The PDK used here is IHP SG13G2 with a modified .lib file: the timing, capacitance and power values were changed, while the .lef, .gds and wire RC files are unchanged. All results below are for the modified .lib, and differ from what the original PDK gives.

## src/rtl/nibble_serial_adder.sv

```systemverilog
// Multi-cycle W-bit adder: one 4-bit add-with-carry per clock, LS nibble first.
// Result and carry-out land in dedicated output registers with a one-cycle done pulse.
//
// state | meaning
// IDLE  | waiting for start; operands captured on the accepting edge
// RUN   | one nibble added per edge, carry chained through carry_q
// DONE  | S/Co freshly updated, done high for exactly one cycle
`timescale 1ns/1ps
module nibble_serial_adder #(
  parameter int NIBBLES = 4
) (
  input  logic                   clk,
  input  logic                   rst,
  input  logic                   start,
  input  logic [4*NIBBLES-1:0]   A,
  input  logic [4*NIBBLES-1:0]   B,
  input  logic                   Ci,
  output logic                   busy,
  output logic                   done,
  output logic [4*NIBBLES-1:0]   S,
  output logic                   Co
);
  localparam int W  = 4 * NIBBLES;
  localparam int CW = (NIBBLES > 1) ? $clog2(NIBBLES) : 1;

  typedef enum logic [1:0] {IDLE, RUN, DONE} state_t;

  state_t          state_q, state_d;
  logic [W-1:0]    a_sh_q, a_sh_d;
  logic [W-1:0]    b_sh_q, b_sh_d;
  logic [W-1:0]    s_sh_q, s_sh_d;
  logic [W-1:0]    s_q, s_d;
  logic            carry_q, carry_d;
  logic            co_q, co_d;
  logic [CW-1:0]   cnt_q, cnt_d;

  logic [4:0]      t;
  logic [W-1:0]    s_shift;
  logic            last;

  assign t    = {1'b0, a_sh_q[3:0]} + {1'b0, b_sh_q[3:0]} + {4'b0000, carry_q};
  assign last = (cnt_q == CW'(NIBBLES - 1));

  // A single-nibble sum has no upper part to shift down.
  if (NIBBLES == 1) begin : g_one
    assign s_shift = t[3:0];
  end else begin : g_multi
    assign s_shift = {t[3:0], s_sh_q[W-1:4]};
  end

  always_comb begin
    state_d = state_q;
    a_sh_d  = a_sh_q;
    b_sh_d  = b_sh_q;
    s_sh_d  = s_sh_q;
    s_d     = s_q;
    carry_d = carry_q;
    co_d    = co_q;
    cnt_d   = cnt_q;
    case (state_q)
      IDLE: begin
        if (start) begin
          a_sh_d  = A;
          b_sh_d  = B;
          carry_d = Ci;
          cnt_d   = '0;
          state_d = RUN;
        end
      end
      RUN: begin
        s_sh_d  = s_shift;
        carry_d = t[4];
        a_sh_d  = a_sh_q >> 4;
        b_sh_d  = b_sh_q >> 4;
        cnt_d   = cnt_q + CW'(1);
        if (last) begin
          s_d     = s_shift;
          co_d    = t[4];
          state_d = DONE;
        end
      end
      DONE:    state_d = IDLE;
      default: state_d = IDLE;
    endcase
  end

  always_ff @(posedge clk) begin
    if (rst) begin
      state_q <= IDLE;
      a_sh_q  <= '0;
      b_sh_q  <= '0;
      s_sh_q  <= '0;
      s_q     <= '0;
      carry_q <= 1'b0;
      co_q    <= 1'b0;
      cnt_q   <= '0;
    end else begin
      state_q <= state_d;
      a_sh_q  <= a_sh_d;
      b_sh_q  <= b_sh_d;
      s_sh_q  <= s_sh_d;
      s_q     <= s_d;
      carry_q <= carry_d;
      co_q    <= co_d;
      cnt_q   <= cnt_d;
    end
  end

  assign busy = (state_q == RUN);
  assign done = (state_q == DONE);
  assign S    = s_q;
  assign Co   = co_q;
endmodule

```

## config.mk

```make
export PLATFORM = ihp-sg13g2
export DESIGN_NAME = nibble_serial_adder
export DESIGN_NICKNAME = d
export VERILOG_FILES = /design/src/rtl/nibble_serial_adder.sv
export SDC_FILE = /design/constraint.sdc
export NUM_CORES = 1
export LEC_CHECK = 0
export ABC_CLOCK_PERIOD_IN_PS = 1700
export BUFFER_PORTS_ARGS = -buffer_cell sg13g2_buf_2
export CORE_UTILIZATION = 30
export CTS_CLUSTER_DIAMETER = 80
export DETAILED_ROUTE_END_ITERATION = 6
export LIB_FILES = /design/modified/sg13g2_stdcell_typ_1p20V_25C.lib
export PLACE_DENSITY = 0.5
export SYNTH_ARGS = -nofsm -noshare
export SYNTH_HDL_FRONTEND = slang
export SYNTH_SLANG_ARGS = --single-unit
```

## constraint.sdc

```tcl
create_clock -name clk -period 1.7 [get_ports clk]
set_clock_uncertainty 0.1 [all_clocks]
set_input_delay 0.34 -clock clk [delete_from_list [all_inputs] [get_ports clk]]
set_output_delay 0.34 -clock clk [all_outputs]
set_load 0.05 [all_outputs]
```

## ihp-sg13g2_excerpts/config.mk

```make
# Some lines of ihp-sg13g2/config.mk
# A value set with ?= is a default, which the design's own settings replace.
export DONT_USE_CELLS += \
sg13g2_lgcp_1 \
sg13g2_sighold \
sg13g2_slgcp_1 \
sg13g2_dfrbp_2
export MIN_ROUTING_LAYER    ?= Metal2
export MAX_ROUTING_LAYER    ?= Metal5
```

## ihp-sg13g2_excerpts/tech.lef

```lef
# Some lines of ihp-sg13g2/lef/sg13g2_tech.lef
LAYER Metal2
  TYPE ROUTING ;
  DIRECTION VERTICAL ;
  PITCH 0.48 ;
  WIDTH 0.20 ;
END Metal2
LAYER Metal3
  TYPE ROUTING ;
  DIRECTION HORIZONTAL ;
  PITCH 0.42 ;
  WIDTH 0.20 ;
END Metal3
LAYER Metal4
  TYPE ROUTING ;
  DIRECTION VERTICAL ;
  PITCH 0.48 ;
  WIDTH 0.20 ;
END Metal4
LAYER Metal5
  TYPE ROUTING ;
  DIRECTION HORIZONTAL ;
  PITCH 0.42 ;
  WIDTH 0.20 ;
END Metal5
# Some lines of ihp-sg13g2/lef/sg13g2_stdcell.lef
SITE CoreSite
  CLASS CORE ;
  SIZE 0.48 BY 3.78 ;
END CoreSite
```

## ihp-sg13g2_excerpts/setRC.tcl

```tcl
# Some lines of ihp-sg13g2/setRC.tcl
# Resistance in kohm and capacitance in pF, per um of wire. Final timing uses extracted values instead.
set_layer_rc -layer Metal2 -resistance 2.53519E-03 -capacitance 1.69121E-04
set_layer_rc -layer Metal3 -resistance 1.54329E-03 -capacitance 1.82832E-04
set_layer_rc -layer Metal4 -resistance 6.31424E-04 -capacitance 1.66454E-04
set_layer_rc -layer Metal5 -resistance 6.84051E-04 -capacitance 8.57431E-05
set_wire_rc -signal -resistance 2.07259E-03 -capacitance 1.73072E-04
set_wire_rc -clock -resistance 2.48603E-03 -capacitance 1.44812E-04
```

## ihp-sg13g2_excerpts/modified/cells.lib

```liberty
/* Modified .lib (not the original IHP SG13G2 values) */
/* Excerpt of the modified library that the flow read. It holds, for a selection of cell families,
   the type with the most total area after synthesis of run 1. It also covers part of the worst
   setup path after synthesis of run 1. Some of that path's arcs have their delay table, with only
   the index points near the path's slews and loads. The other tables are samples, cut to their
   first index points. Everything else is left out. */
/* /design/modified/sg13g2_stdcell_typ_1p20V_25C.lib (modified) */
library (sg13g2_stdcell_typ_1p20V_25C) {
  delay_model : table_lookup;
  capacitive_load_unit (1,pf);
  leakage_power_unit : "1pW";
  time_unit : "1ns";
  voltage_unit : "1V";
  input_threshold_pct_fall : 50;
  input_threshold_pct_rise : 50;
  nom_voltage : 1.2;
  output_threshold_pct_fall : 50;
  output_threshold_pct_rise : 50;
  slew_lower_threshold_pct_fall : 20;
  slew_lower_threshold_pct_rise : 20;
  slew_upper_threshold_pct_fall : 80;
  slew_upper_threshold_pct_rise : 80;
  power_lut_template (POWER_7x7ds1) {
    variable_1 : input_transition_time;
    variable_2 : total_output_net_capacitance;
  }
  lu_table_template (TIMING_DELAY_7x7ds1) {
    variable_1 : input_net_transition;
    variable_2 : total_output_net_capacitance;
  }
  power_lut_template (passive_POWER_7x1ds1) {
    variable_1 : input_transition_time;
  }
  cell (sg13g2_a21oi_1) {
    area : 9.072;
    cell_leakage_power : 135.083;
    pin (Y) {
      direction : "output";
      function : "!((A1*A2)+B1)";
      timing () {
        related_pin : "A1";
        timing_sense : negative_unate;
        timing_type : combinational;
        cell_rise (TIMING_DELAY_7x7ds1) {
          index_1 ("0.0186, 0.0966, 0.174");
          index_2 ("0.001, 0.0234");
          values ( \
            "0.0408119, 0.155472", \
            "0.0632036, 0.183711", \
            "0.0754608, 0.207453" \
          );
        }
      }
    }
    pin (A1) {
      direction : "input";
      capacitance : 0.00328517;
      rise_capacitance : 0.00325465;
      fall_capacitance : 0.00331569;
    }
    pin (A2) {
      direction : "input";
      capacitance : 0.00332394;
      rise_capacitance : 0.00337444;
      fall_capacitance : 0.00327344;
    }
    pin (B1) {
      direction : "input";
      capacitance : 0.00313734;
      rise_capacitance : 0.00321419;
      fall_capacitance : 0.00306049;
    }
  }
  cell (sg13g2_and3_1) {
    area : 12.7008;
    cell_leakage_power : 140.796;
    pin (X) {
      direction : "output";
      function : "(A*B*C)";
      timing () {
        related_pin : "A";
        timing_sense : positive_unate;
        timing_type : combinational;
        cell_rise (TIMING_DELAY_7x7ds1) {
          index_1 ("0.0186, 0.0966");
          index_2 ("0.001, 0.0234, 0.039");
          values ( \
            "0.11777, 0.216815, 0.274407", \
            "0.159427, 0.259142, 0.31711" \
          );
        }
      }
    }
    pin (A) {
      direction : "input";
      capacitance : 0.00286536;
      rise_capacitance : 0.00285732;
      fall_capacitance : 0.0028734;
    }
    pin (B) {
      direction : "input";
      capacitance : 0.00284128;
      rise_capacitance : 0.00288888;
      fall_capacitance : 0.00279369;
    }
    pin (C) {
      direction : "input";
      capacitance : 0.0028504;
      rise_capacitance : 0.00291157;
      fall_capacitance : 0.00278924;
    }
  }
  cell (sg13g2_buf_1) {
    area : 7.2576;
    cell_leakage_power : 111.42;
    pin (X) {
      direction : "output";
      function : "A";
    }
    pin (A) {
      direction : "input";
      capacitance : 0.00319138;
      rise_capacitance : 0.00323275;
      fall_capacitance : 0.00315001;
    }
  }
  cell (sg13g2_buf_2) {
    area : 9.072;
    pin (X) {
      direction : "output";
      function : "A";
      timing () {
        related_pin : "A";
        timing_sense : positive_unate;
        timing_type : combinational;
        cell_rise (TIMING_DELAY_7x7ds1) {
          index_1 ("0.0186, 0.0966");
          index_2 ("0.0468, 0.078, 0.1296");
          values ( \
            "0.10601, 0.142772, 0.203211", \
            "0.138367, 0.17509, 0.235486" \
          );
        }
      }
    }
    pin (A) {
      direction : "input";
      capacitance : 0.00369316;
      rise_capacitance : 0.00375483;
      fall_capacitance : 0.00363148;
    }
  }
  cell (sg13g2_buf_4) {
    area : 14.5152;
    pin (X) {
      direction : "output";
      function : "A";
      timing () {
        related_pin : "A";
        timing_sense : positive_unate;
        timing_type : combinational;
        cell_rise (TIMING_DELAY_7x7ds1) {
          index_1 ("0.0186, 0.0966");
          index_2 ("0.001, 0.0936, 0.156");
          values ( \
            "0.0595247, 0.123036, 0.160015", \
            "0.0945521, 0.159057, 0.195843" \
          );
        }
      }
    }
    pin (A) {
      direction : "input";
      capacitance : 0.00522003;
      rise_capacitance : 0.00544147;
      fall_capacitance : 0.00499861;
    }
  }
  cell (sg13g2_buf_8) {
    area : 23.5872;
    pin (X) {
      direction : "output";
      function : "A";
      timing () {
        related_pin : "A";
        timing_sense : positive_unate;
        timing_type : combinational;
        cell_rise (TIMING_DELAY_7x7ds1) {
          index_1 ("0.0186, 0.0966");
          index_2 ("0.001, 0.1872");
          values ( \
            "0.0469311, 0.108117", \
            "0.0786899, 0.140864" \
          );
        }
      }
    }
    pin (A) {
      direction : "input";
      capacitance : 0.0120777;
      rise_capacitance : 0.0122795;
      fall_capacitance : 0.011876;
    }
  }
  cell (sg13g2_dfrbpq_1) {
    area : 48.9888;
    cell_leakage_power : 515.621;
    pin (Q) {
      direction : "output";
      function : "IQ";
      timing () {
        related_pin : "CLK";
        timing_sense : non_unate;
        timing_type : rising_edge;
        cell_rise (TIMING_DELAY_7x7ds1) {
          index_1 ("0.0186, 0.0966");
          index_2 ("0.001, 0.0234, 0.039");
          values ( \
            "0.196953, 0.279161, 0.333739", \
            "0.244293, 0.327225, 0.381949" \
          );
        }
      }
    }
    pin (CLK) {
      direction : "input";
      capacitance : 0.00307434;
      rise_capacitance : 0.00329598;
      fall_capacitance : 0.00281577;
      internal_power () {
        rise_power (passive_POWER_7x1ds1) {
          index_1 ("0.0186, 0.0966, 0.174");
          values ( \
            "0.00950025, 0.00916803, 0.00919073" \
          );
        }
      }
    }
    pin (D) {
      direction : "input";
      capacitance : 0.00157578;
      rise_capacitance : 0.00156458;
      fall_capacitance : 0.00158699;
    }
    pin (RESET_B) {
      direction : "input";
      capacitance : 0.00564619;
      rise_capacitance : 0.00565721;
      fall_capacitance : 0.005637;
    }
    ff (IQ,IQN) {
      clear : "RESET_B'";
      clocked_on : "CLK";
      next_state : "D";
    }
  }
  cell (sg13g2_inv_1) {
    area : 5.4432;
    cell_leakage_power : 69.3035;
    pin (Y) {
      direction : "output";
      function : "!(A)";
    }
    pin (A) {
      direction : "input";
      capacitance : 0.00272408;
      rise_capacitance : 0.00277324;
      fall_capacitance : 0.00267492;
    }
  }
  cell (sg13g2_inv_4) {
    area : 10.8864;
    pin (Y) {
      direction : "output";
      function : "!(A)";
      timing () {
        related_pin : "A";
        timing_sense : negative_unate;
        timing_type : combinational;
        cell_rise (TIMING_DELAY_7x7ds1) {
          index_1 ("0.0966, 0.174");
          index_2 ("0.001, 0.0936");
          values ( \
            "0.0248528, 0.101459", \
            "0.0303767, 0.128272" \
          );
        }
      }
    }
    pin (A) {
      direction : "input";
      capacitance : 0.01066;
      rise_capacitance : 0.0108512;
      fall_capacitance : 0.0104688;
    }
  }
  cell (sg13g2_mux2_1) {
    area : 18.144;
    cell_leakage_power : 283.29;
    pin (X) {
      direction : "output";
      function : "(!S*A0)+(S*A1)";
      timing () {
        related_pin : "A0";
        timing_sense : positive_unate;
        timing_type : combinational;
        cell_rise (TIMING_DELAY_7x7ds1) {
          index_1 ("0.0186, 0.0966");
          index_2 ("0.001, 0.0234, 0.039");
          values ( \
            "0.0800954, 0.151691, 0.196694", \
            "0.1161, 0.188033, 0.233133" \
          );
        }
      }
      internal_power () {
        related_pin : "S";
        rise_power (POWER_7x7ds1) {
          index_1 ("0.0186, 0.0966, 0.174");
          index_2 ("0.001, 0.0234, 0.039");
          values ( \
            "0.00726142, 0.0075659, 0.0075879", \
            "0.00718834, 0.00747738, 0.0075241", \
            "0.00716338, 0.00739578, 0.00744506" \
          );
        }
      }
    }
    pin (A0) {
      direction : "input";
      capacitance : 0.00380935;
      rise_capacitance : 0.00386752;
      fall_capacitance : 0.00375117;
    }
    pin (A1) {
      direction : "input";
      capacitance : 0.00395192;
      rise_capacitance : 0.00400985;
      fall_capacitance : 0.00389398;
    }
    pin (S) {
      direction : "input";
      capacitance : 0.00691892;
      rise_capacitance : 0.00698233;
      fall_capacitance : 0.00685552;
    }
  }
  cell (sg13g2_nand2_1) {
    area : 7.2576;
    cell_leakage_power : 62.5591;
    pin (Y) {
      direction : "output";
      function : "!(A*B)";
    }
    pin (A) {
      direction : "input";
      capacitance : 0.00291479;
      rise_capacitance : 0.00295692;
      fall_capacitance : 0.00287266;
    }
    pin (B) {
      direction : "input";
      capacitance : 0.0030079;
      rise_capacitance : 0.00312699;
      fall_capacitance : 0.0028888;
    }
  }
  cell (sg13g2_nand2_2) {
    area : 10.8864;
    pin (Y) {
      direction : "output";
      function : "!(A*B)";
      timing () {
        related_pin : "B";
        timing_sense : negative_unate;
        timing_type : combinational;
        cell_fall (TIMING_DELAY_7x7ds1) {
          index_1 ("0.0966, 0.174, 0.3294");
          index_2 ("0.001, 0.0468");
          values ( \
            "0.0768564, 0.228005", \
            "0.0947732, 0.270282", \
            "0.117167, 0.339691" \
          );
        }
      }
    }
    pin (A) {
      direction : "input";
      capacitance : 0.00564754;
      rise_capacitance : 0.00574106;
      fall_capacitance : 0.00555402;
    }
    pin (B) {
      direction : "input";
      capacitance : 0.00577026;
      rise_capacitance : 0.00601183;
      fall_capacitance : 0.00552869;
    }
  }
  cell (sg13g2_nor2_1) {
    area : 7.2576;
    cell_leakage_power : 67.9973;
    pin (Y) {
      direction : "output";
      function : "!(A+B)";
      timing () {
        related_pin : "A";
        timing_sense : negative_unate;
        timing_type : combinational;
        cell_rise (TIMING_DELAY_7x7ds1) {
          index_1 ("0.0186, 0.0966, 0.174");
          index_2 ("0.001, 0.0234");
          values ( \
            "0.0457232, 0.18848", \
            "0.0715156, 0.222404", \
            "0.0855301, 0.252004" \
          );
        }
      }
      internal_power () {
        related_pin : "B";
        rise_power (POWER_7x7ds1) {
          index_1 ("0.0186, 0.0966, 0.174");
          index_2 ("0.001, 0.0234, 0.039");
          values ( \
            "0.00225438, 0.00267604, 0.00267857", \
            "0.00217019, 0.00242041, 0.00245625", \
            "0.00232571, 0.00239808, 0.0024173" \
          );
        }
      }
    }
    pin (A) {
      direction : "input";
      capacitance : 0.00331434;
      rise_capacitance : 0.00328328;
      fall_capacitance : 0.00334541;
    }
    pin (B) {
      direction : "input";
      capacitance : 0.00318178;
      rise_capacitance : 0.00326212;
      fall_capacitance : 0.00310142;
    }
  }
  cell (sg13g2_o21ai_1) {
    area : 9.072;
    cell_leakage_power : 149.435;
    pin (Y) {
      direction : "output";
      function : "!((A1+A2)*B1)";
      timing () {
        related_pin : "A1";
        timing_sense : negative_unate;
        timing_type : combinational;
        cell_rise (TIMING_DELAY_7x7ds1) {
          index_1 ("0.0186, 0.0966");
          index_2 ("0.001, 0.0234, 0.039");
          values ( \
            "0.0969202, 0.324259, 0.479927", \
            "0.138255, 0.371246, 0.527324" \
          );
        }
      }
    }
    pin (A1) {
      direction : "input";
      capacitance : 0.00448416;
      rise_capacitance : 0.00460736;
      fall_capacitance : 0.00436096;
    }
    pin (A2) {
      direction : "input";
      capacitance : 0.004443;
      rise_capacitance : 0.00469163;
      fall_capacitance : 0.00419437;
    }
    pin (B1) {
      direction : "input";
      capacitance : 0.00426881;
      rise_capacitance : 0.00438849;
      fall_capacitance : 0.00414912;
    }
  }
  cell (sg13g2_or4_1) {
    area : 14.5152;
    cell_leakage_power : 71.9832;
    pin (X) {
      direction : "output";
      function : "(A+B+C+D)";
      timing () {
        related_pin : "A";
        timing_sense : positive_unate;
        timing_type : combinational;
        cell_rise (TIMING_DELAY_7x7ds1) {
          index_1 ("0.0186, 0.0966, 0.174");
          index_2 ("0.001, 0.0234");
          values ( \
            "0.063497, 0.12896", \
            "0.103992, 0.169311", \
            "0.131975, 0.198455" \
          );
        }
      }
    }
    pin (A) {
      direction : "input";
      capacitance : 0.00282076;
      rise_capacitance : 0.00283511;
      fall_capacitance : 0.0028064;
    }
    pin (B) {
      direction : "input";
      capacitance : 0.00272189;
      rise_capacitance : 0.00276015;
      fall_capacitance : 0.00268365;
    }
    pin (C) {
      direction : "input";
      capacitance : 0.00268619;
      rise_capacitance : 0.00274175;
      fall_capacitance : 0.00263063;
    }
    pin (D) {
      direction : "input";
      capacitance : 0.0025967;
      rise_capacitance : 0.00271036;
      fall_capacitance : 0.00248303;
    }
  }
  cell (sg13g2_tiehi) {
    area : 7.2576;
    cell_leakage_power : 38.3236;
    pin (L_HI) {
      direction : "output";
      function : "1";
    }
  }
  cell (sg13g2_xnor2_1) {
    area : 14.5152;
    cell_leakage_power : 140.232;
    pin (Y) {
      direction : "output";
      function : "!(A^B)";
      timing () {
        related_pin : "A";
        timing_sense : non_unate;
        timing_type : combinational;
        cell_rise (TIMING_DELAY_7x7ds1) {
          index_1 ("0.0186, 0.0966, 0.174");
          index_2 ("0.001, 0.0234");
          values ( \
            "0.0456927, 0.156589", \
            "0.0688278, 0.18361", \
            "0.0831996, 0.206948" \
          );
        }
      }
    }
    pin (A) {
      direction : "input";
      capacitance : 0.00781429;
      rise_capacitance : 0.00786042;
      fall_capacitance : 0.00776815;
    }
    pin (B) {
      direction : "input";
      capacitance : 0.00707275;
      rise_capacitance : 0.00710236;
      fall_capacitance : 0.00704314;
    }
  }
}
```

Results with the modified .lib:
# Word level (Yosys, flattened, before mapping)
# Cells that the tools add are included.
op_classes:
  addsub: 3
  eq_ne: 5
  mux: 11
  reduce_logical: 5
ops:
  columns: ["operator", "count"]
  rows:
  - ["$pmux 16 s2", 2]
  - ["$mux 16", 2]
  - ["$pmux 2 s2", 2]
  - ["$mux 2", 3]
  - ["$reduce_and 2->1", 3]
  - ["$add 4x4->5", 1]
  - ["$add 5x1->5", 1]
  - ["$eq 2x2->1 const B", 2]
  - ["$add 2x1->2 const B", 1]
  - ["$eq 2x1->1 const B", 1]
  - ["$logic_not 2->1", 1]
  - ["$ne 2x1->1 const B", 1]
  - ["$ne 2x2->1 const B", 1]
  - ["$pmux 1 s2", 1]
  - ["$reduce_bool 2->1", 1]
  - ["$mux 1", 1]
totals:
  ff_bits: 70
  out_inout_bits: 19
  elab_cells: 32

# Logic depth before layout (Yosys ltp)
# Gate-level depths: netlist of run 1.
depth:
  word_depth: 3
  ltp_mapped: 8

# Least setup slack after synthesis of run 1
# No wires, ideal clock.
synth_path:
  kind: "reg-to-output"
  startpoint: "register state_q[0]"
  endpoint: "output busy"
  t_arrival_ps: 902
  t_required_ps: 1260
  path_slack_ps: 358
  stages_incl_launch_ff: 6
  n_path_buf: 3
  path_cell_list: "dfrbpq_1 -> nand2_2 -> inv_4 -> buf_8 -> buf_4 -> buf_2"
synth_via:
  elab_chain_cells: 1
synth_lines:
  columns: ["item", "line", "text"]
  rows:
  - ["start, declared", "28", "state_t state_q, state_d;"]
  - ["start signal, assigned", "98", "state_q <= state_d;"]
  - ["$eq 2x1->1", "109", "assign busy = (state_q == RUN);"]
  - ["end, declared", "18", "output logic busy,"]
# Every way passes these cells.

# Worst setup path after layout of run 1
layout_path:
  startpoint: "register state_q[1]"
  endpoint: "output busy"
# The elaborated chain is that of the path after synthesis.

# Use of the excerpt's cells after synthesis of run 1
synth_cell_usage:
  columns: ["cell_type", "count", "area_um2"]
  rows:
  - ["dfrbpq_1", 66, 3233.3]
  - ["nor2_1", 67, 486.3]
  - ["mux2_1", 24, 435.5]
  - ["nand2_1", 53, 384.7]
  - ["a21oi_1", 36, 326.6]
  - ["xnor2_1", 7, 101.6]
  - ["buf_1", 10, 72.6]
  - ["buf_4", 4, 58.1]
  - ["buf_2", 6, 54.4]
  - ["o21ai_1", 5, 45.4]
  - ["inv_1", 6, 32.7]
  - ["or4_1", 2, 29.0]
  - ["and3_1", 2, 25.4]
  - ["buf_8", 1, 23.6]
  - ["inv_4", 1, 10.9]
  - ["nand2_2", 1, 10.9]
  - ["tiehi", 1, 7.3]
  - ["other types (13)", 55, 562.0]
  - ["all cells", 347, 5900.0]

# Worst setup path after synthesis of run 1, arc by arc
# No wires, ideal clock.
synth_launch:
  kind: "reg-to-output"
  launch_clk_at_ns: 0.0000
synth_path_arcs:
  columns: ["cell_type", "pins", "edges", "input_slew_ns", "fanout", "load_pF", "arc_delay_ns"]
  rows:
  - ["dfrbpq_1", "CLK -> Q", "rise -> rise", 0.0000, 9, 0.0327, 0.3002]
  - ["nand2_2", "B -> Y", "rise -> fall", 0.1769, 8, 0.0316, 0.2129]
  - ["inv_4", "A -> Y", "fall -> rise", 0.1587, 3, 0.0183, 0.0468]
  - ["buf_8", "A -> X", "rise -> rise", 0.0389, 10, 0.0667, 0.0769]
  - ["buf_4", "A -> X", "rise -> rise", 0.0394, 10, 0.0550, 0.1061]
  - ["buf_2", "A -> X", "rise -> rise", 0.0595, 10, 0.0778, 0.1594]
synth_capture:
  t_arrival_ns: 0.9024
  t_required_ns: 1.2600
  path_slack_ns: 0.3576

Results with the modified .lib:
==> results of run 1 <==
==> stage by stage <==
step | util [%] | total power, mW | hold WS, ns | setup WS, ns | instances
after floorplan | - | 2.13 | 0.237 | 0.358 | 412
after global placement | 36.5 | 2.21 | 0.256 | 0.301 | 483
after detailed placement | 36.5 | 2.21 | 0.258 | 0.258 | 483
after CTS | 41.0 | 3.94 | 0.0886 | 0.0159 | 514
after global routing | 41.0 | 4.05 | 0.0956 | 0.0176 | 514
final | 41.0 | 3.89 | 0.105 | 0.101 | 514
==> power by group through the flow <==
| stage | Combinational [mW] | Clock, mW | Sequential (mW) |
|---|---|---|---|
| 2_1_floorplan | 0.196 | 0 | 1.93 |
| 3_3_place_gp | 0.262 | 0 | 1.94 |
| 3_5_place_dp | 0.263 | 0 | 1.95 |
| 4_1_cts | 0.264 | 1.74 | 1.93 |
| 5_1_grt | 0.300 | 1.81 | 1.94 |
| 6_report | 0.265 | 1.69 | 1.93 |
==> registers in the layout (all words and copies together) (netlist names) <==
| name | cells |
|---|---|
| S | 16 |
| a_sh_q | 16 |
| b_sh_q | 16 |
| s_sh_q | 12 |
| cnt_q | 2 |
| state_q | 2 |
| Co | 1 |
| carry_q | 1 |
==> cell type report <==
class / instances / area [um2]
Fill cell: 1200 / 11200
Sequential cell: 66 / 3230
Multi-Input combinational cell: 251 / 2400
Clock buffer: 31 / 851
Timing Repair Buffer: 92 / 777
Tie cell: 66 / 479
Inverter: 8 / 50.8
==> layer usage <==
| metal | global-route usage (%) | wire length [um] |
|---|---|---|
| Metal3 | 8.83 | 5220 |
| Metal4 | 0 | 139 |
| Metal5 | 0 | 4 |
| Metal2 | 12.4 | 5680 |
==> worst register-to-register path, delay by kind of cell (launching register included) <==
family / cells / stage delay [ns]
muxes: 1 / 0.23
and+or+nand+nor: 3 / 0.25
buffers and inverters: 4 / 0.47
DFF: 1 / 0.27
==> cells by family after synthesis <==
| kind of cell | count (synthesis) | share of synthesized area (%) |
|---|---|---|
| AO/OA/AOI/OAI | 54 | 8.79 |
| XOR/XNOR | 8 | 1.97 |
| other | 1 | 0.123 |
| AND/OR/NAND/NOR | 165 | 22.5 |
| flip-flops | 66 | 54.8 |
| multiplexers | 24 | 7.38 |
| buffers and inverters | 29 | 4.40 |
==> path summary, 6_finish.rpt <==
path	startpoint	endpoint	depth (start not counted)	slack (ns)
setup / recovery	state_q[1]	busy	6	0.10
setup reg to reg	state_q[1]	a_sh_q[9]	8	0.24
hold reg to reg	s_sh_q[6]	S[2]	2	0.26
hold / removal	rst	S[11]	2	0.11
==> placed cells by master, fill, tap and decap left out, types with 2 or more instances in the layout <==
master and instances:
o21ai_1 5, nand3_1 3, buf_2 60, xnor2_1 7, buf_16 16, buf_1 46
and2_1 2, tiehi 66, or3_1 2, mux2_1 24, or4_1 2, and3_1 2
nand2_1 53, a22oi_1 11, nor2_1 67, a21oi_1 36, nor3_1 29, dfrbpq_1 66
inv_1 6
==> cell usage after synthesis (2+ instances only) <==
library cell	number
o21ai_1	5
or3_1	2
buf_4	4
dfrbpq_1	66
and3_1	2
inv_1	6
or4_1	2
buf_1	10
buf_2	6
a22oi_1	11
nor3_1	29
nand2_1	53
nand3_1	3
mux2_1	24
and2_1	2
xnor2_1	7
nor2_1	67
a21oi_1	36
==> reports/qor.csv, run 1 <==
stage;metric;value;unit
outcome;status;complete, but fails checks;
outcome;violated checks;fanout limit;
min_path;Hold WC Path Type;input port to flip-flop;
clocking;hold_buf cts;0;
floorplanning;die area;30700;um2
detailed_routing;average vias per placed instance;5.20;
clocking;Clock Sink Count;66;
pwr;Logic pwr share;6.8;%
yosys;Primary FF master, synth;dfrbpq_1;
floorplanning;die width;175;um
clocking;Num CTS Buffers;17;
run;# Max-Cap Violations;0;
floorplanning;row count;36;
yosys;Seq cells post-synth;66;
worst_setup_path;Worst Path Buf+Inv;5;
global_routing;first-pass GRT wire length;18000;um
yosys;ranking of synthesized cells by area;dfrbpq_1 55%, nor2_1 8.2%, mux2_1 7.4%;
sta;Total Neg Setup Slack;0;ns
worst_setup_path;Worst EP arrival;1.16;ns
placed_design;dpl cell area;6940;um2
global_routing;vias in the first global route;2919;
pwr;Pwr Density;499;nW/um2
clocking;worst-skew pair later-pin latency;0.29;ns
clocking;htree depth;4;
clocking;Post-CTS Resized;0;
yosys;leading area contributor after synthesis;dfrbpq_1;
worst_setup_path;Data required, critical path;1.26;ns
pwr;worst vdd ir;6.72;mV
detailed_routing;via count;2675;
placed_design;routability congestion estimate;0.508;
layout;# diodes;0;
yosys;top cell type's share of synthesized area;54.8;%
clocking;clock transition at the registers of the reported paths;0.02;ns
global_routing;pin count of the biggest net entering global routing;17;
clocking;CTS tree;built;
yosys;Netlist cell types;30;
worst_setup_path;slowest stage cell, crit path;dfrbpq_1;
sta;final hold viol count;0;
detailed_routing;Initial DRC Count;89;
floorplanning;Core Box Area;19000;um2
detailed_routing;Antenna Nets Post-Route;0;
detailed_routing;WL per Instance;21.5;um
worst_setup_path;Critical Path End Type;primary output;
sta;endpoints failing setup;0;
yosys;Ys Warns;1;
layout;Area Growth Syn to Fin;32.0;%
floorplanning;die height;175;um
floorplanning;num tapcells;0;
sta;max-slew violation total from the final report;0;
pwr;switch share;23.3;%
detailed_routing;DRC violations left;0;
pwr;Clk pwr share;43.5;%
worst_setup_path;Worst Path Max Fanout;8;
worst_setup_path;Worst Setup Path Type;flip-flop to primary output;
floorplanning;boundary pin count;55;
global_routing;GRT overflow;0;
placed_design;Port Buf Inserts;54;
yosys;Mapped Cells;347;
sta;period utilisation layout;94.1;%
yosys;Post-Syn Area per Cell;17.0;um2
sta;max_slew headroom;88.7;%
sta;pins over their fanout limit;1;
pwr;P_int;2.99;mW
sta;worst slew pin tran;0.282;ns
worst_setup_path;crit start category;flip-flop;
layout;share of cells above drive strength 1;16.0;%
yosys;register area share after synthesis;54.8;%
pwr;Net Sw Power;0.905;mW
sta;min cycle time layout;1.60;ns
pwr;leakage;522;nW
clocking;CTS Root Cell;buf_8;
yosys;synthesized cell area;5900;um2
global_routing;All-Layer GR Usage;5.21;%
clocking;clk buf depth;2;
floorplanning;starting density of the core;31.0;%
placed_design;Detailed Place HPWL;8460;um
global_routing;initial antenna violation count;0;
sta;Max Freq;625;MHz
detailed_routing;drt total wl;11000;um
layout;final instance area;7790;um2
worst_setup_path;CP max stage delay;0.27;ns
clocking;Post-CTS Setup Bufs;0;
sta;RSZ-0062 raised after global routing;no;
pwr;sequential power share;49.7;%
layout;final-stage net count;538;
worst_setup_path;Top cell by count, worst path;buf_2;
worst_setup_path;cell chain of the critical path;inv_2 > nand2_2 > inv_4 > buf_1 > buf_2 > buf_2;
detailed_routing;drt pass-1 iters;4;
worst_setup_path;Largest delay share family, worst path;buffers and inverters;
Note: power is estimated with default switching activity, not from simulation.
==> inputs of run 2 (changes only) <==
CORE_UTILIZATION = 34   (was 30)
PLACE_DENSITY = 0.55   (was 0.5)
Results with the modified .lib:
==> reports/qor.csv, run 2 (synthesized netlist as in run 1, its figures left out) <==
stage;metric;value;unit;change
worst_setup_path;FF-to-FF End;b_sh_q[7];;
floorplanning;die height;167;um;-4.9%
pwr;Tot Pwr;3.27;mW;-16%
global_routing;first-pass GRT wire length;17500;um;-3.0%
pwr;leakage;434;nW;-17%
worst_setup_path;cell chain of the critical path;inv_2 > nand2_2 > inv_4 > buf_1 > buf_2;;
min_path;Worst Hold End;b_sh_q[15];;
min_path;Hold WC Path Type;input port to flip-flop;;
sta;worst hold margin;0.0910;ns;-0.0141 ns
worst_setup_path;Worst Setup Path Type;flip-flop to primary output;;
min_path;Hold Startpoint;B[15];;
sta;max-slew violation total from the final report;0;;unchanged
sta;min cycle time layout;1.53;ns;-0.0697 ns
layout;Area Growth Syn to Fin;26.0;%;
worst_setup_path;Worst Path Buf+Inv;4;;-1
global_routing;GRT overflow;0;;unchanged
outcome;status;complete, but fails checks;;
layout;final-stage net count;536;;-0.37%
clocking;hold_buf cts;0;;unchanged
pwr;worst vdd ir;11.1;mV;+65%
detailed_routing;Metal3 WL;4930;um;-5.6%
detailed_routing;Initial DRC Count;108;;+21%
detailed_routing;WL Metal2;5800;um;+2.0%
worst_setup_path;Largest delay share family, worst path;buffers and inverters;;
placed_design;routability congestion estimate;0.498;;-1.9%
pwr;Pwr Density;440;nW/um2;-12%
detailed_routing;average vias per placed instance;5.05;;-2.9%
detailed_routing;via count;2586;;-3.3%
sta;final hold viol count;0;;unchanged
detailed_routing;drt pass-1 iters;5;;+1
min_path;hold depth;3;;+1
detailed_routing;highest routed metal layer;Metal4;;
clocking;worst-skew pair later-pin latency;0.32;ns;+0.03 ns
layout;commonest cells after routing, fill and taps aside;67 x nor2_1, 66 x dfrbpq_1, 66 x tiehi;;
floorplanning;starting density of the core;35.0;%;+4.0 points
detailed_routing;DRC violations left;0;;unchanged
clocking;Clock Sink Count;66;;unchanged
worst_setup_path;worst r2r src;state_q[1];;
floorplanning;num tapcells;0;;unchanged
outcome;violated checks;fanout limit;;
sta;Max Freq;654;MHz;+4.6%
layout;commonest non-fill, non-tap cell in the layout;nor2_1;;
sta;PnR worst setup slack;0.170;ns;+0.0697 ns
detailed_routing;WL per Instance;21.1;um;-2.0%
layout;share of cells above drive strength 1;16.2;%;+0.26 points
layout;# fillers;1067;;-11%
global_routing;All-Layer GR Usage;5.54;%;+0.33 points
layout;# diodes;0;;unchanged
sta;RSZ-0062 raised after global routing;no;;
placed_design;Detailed Place HPWL;8240;um;-2.6%
worst_setup_path;Worst Reg-to-Reg Cells;8;;unchanged
detailed_routing;drt total wl;10800;um;-2.4%
clocking;htree depth;4;;unchanged
sta;pins over their fanout limit;1;;unchanged
floorplanning;row count;34;;-5.6%
layout;Non-Filler Instances;512;;-0.39%
worst_setup_path;Worst Path Max Fanout;7;;-1
clocking;CTS Root Cell;buf_4;;
clocking;Post-CTS Setup Bufs;0;;unchanged
clocking;clk buf depth;2;;unchanged
placed_design;dpl ws;0.247;ns;-0.0106 ns
sta;Total Neg Setup Slack;0;ns;unchanged
clocking;clock transition at the registers of the reported paths;0.03;ns;about the same
worst_setup_path;slowest stage cell, crit path;dfrbpq_1;;
worst_setup_path;Critical Path End Type;primary output;;
run;# Max-Cap Violations;0;;unchanged
global_routing;pin count of the biggest net entering global routing;17;;unchanged
floorplanning;die width;167;um;-4.9%
sta;endpoints failing setup;0;;unchanged
placed_design;Port Buf Inserts;54;;unchanged
worst_setup_path;reg2reg setup slack;0.25;ns;about the same
clocking;CTS tree;built;;
global_routing;vias in the first global route;2872;;-1.6%
worst_setup_path;Data required, critical path;1.26;ns;about the same
floorplanning;boundary pin count;55;;unchanged
global_routing;initial antenna violation count;0;;unchanged
clocking;Num CTS Buffers;17;;unchanged
sta;worst slew pin tran;0.359;ns;+0.0767 ns
clocking;Post-CTS Resized;0;;unchanged
sta;period utilisation layout;90.0;%;-4.1 points
sta;max_slew headroom;85.7;%;-3.1 points
floorplanning;Core Box Area;16800;um2;-11%
detailed_routing;Antenna Nets Post-Route;0;;unchanged
worst_setup_path;CP max stage delay;0.27;ns;about the same
detailed_routing;Metal4 WL post-DR;63;um;-55%
placed_design;placed cells;481;;-0.41%
worst_setup_path;Worst EP arrival;1.09;ns;-0.07 ns
worst_setup_path;crit start category;flip-flop;;
floorplanning;die area;27800;um2;-9.5%
## run 2: cell count changes in the layout (fill, tap and decap cells not counted)
cell    change
buf_16     -16
buf_4       +1
buf_1       -3
buf_8      +16
## run 2: cell type report
type | count | area, um2 | area share, %
clock buffers | 31 | 494 | 6.64
inverters | 8 | 50.8 | 0.683
flip-flops and latches | 66 | 3230 | 43.5
repair buffers | 90 | 778 | 10.5
tie cells | 66 | 479 | 6.44
multi-input cells | 251 | 2400 | 32.3
## run 2: where the power goes
group / internal [mW] / total (mW) / switching [mW]
sequential: 1.88 / 1.93 / 0.0457
clock: 0.531 / 1.08 / 0.544
combinational: 0.107 / 0.267 / 0.160
## run 2: worst max-delay path by stage
stage	startpoint	slack (ns)	to	cells after the start
2_1_floorplan	state_q[0]	0.36	busy	5
3_3_place_gp	state_q[1]	0.29	b_sh_q[7]	8
3_5_place_dp	state_q[1]	0.25	b_sh_q[7]	8
4_1_cts	state_q[1]	0.15	busy	5
5_1_grt	state_q[1]	0.08	busy	5
6_report	state_q[1]	0.17	busy	5
## run 2: metal layers
layer | vias up | global-route usage (%)
Metal1 | 1474 | -
Metal2 | 1100 | 13.4
Metal3 | 12 | 9.19
Metal4 | 0 | 0
Metal5 | - | 0
## run 2: metrics by stage
| step | utilization [%] | instance area [um2] |
|---|---|---|
| after global placement | 41.2 | 6940 |
| final | 44.2 | 7440 |
| after floorplan | - | 6370 |
| after CTS | 44.2 | 7440 |
| after detailed placement | 41.2 | 6940 |
| after global routing | 44.2 | 7440 |
## run 2: worst register-to-register path, delay by kind of cell (launching register included)
family                 cells  stage delay, ns
buffers and inverters      4            0.50
AND/OR/NAND/NOR            3            0.25
flip-flops                 1            0.27
multiplexers               1            0.19
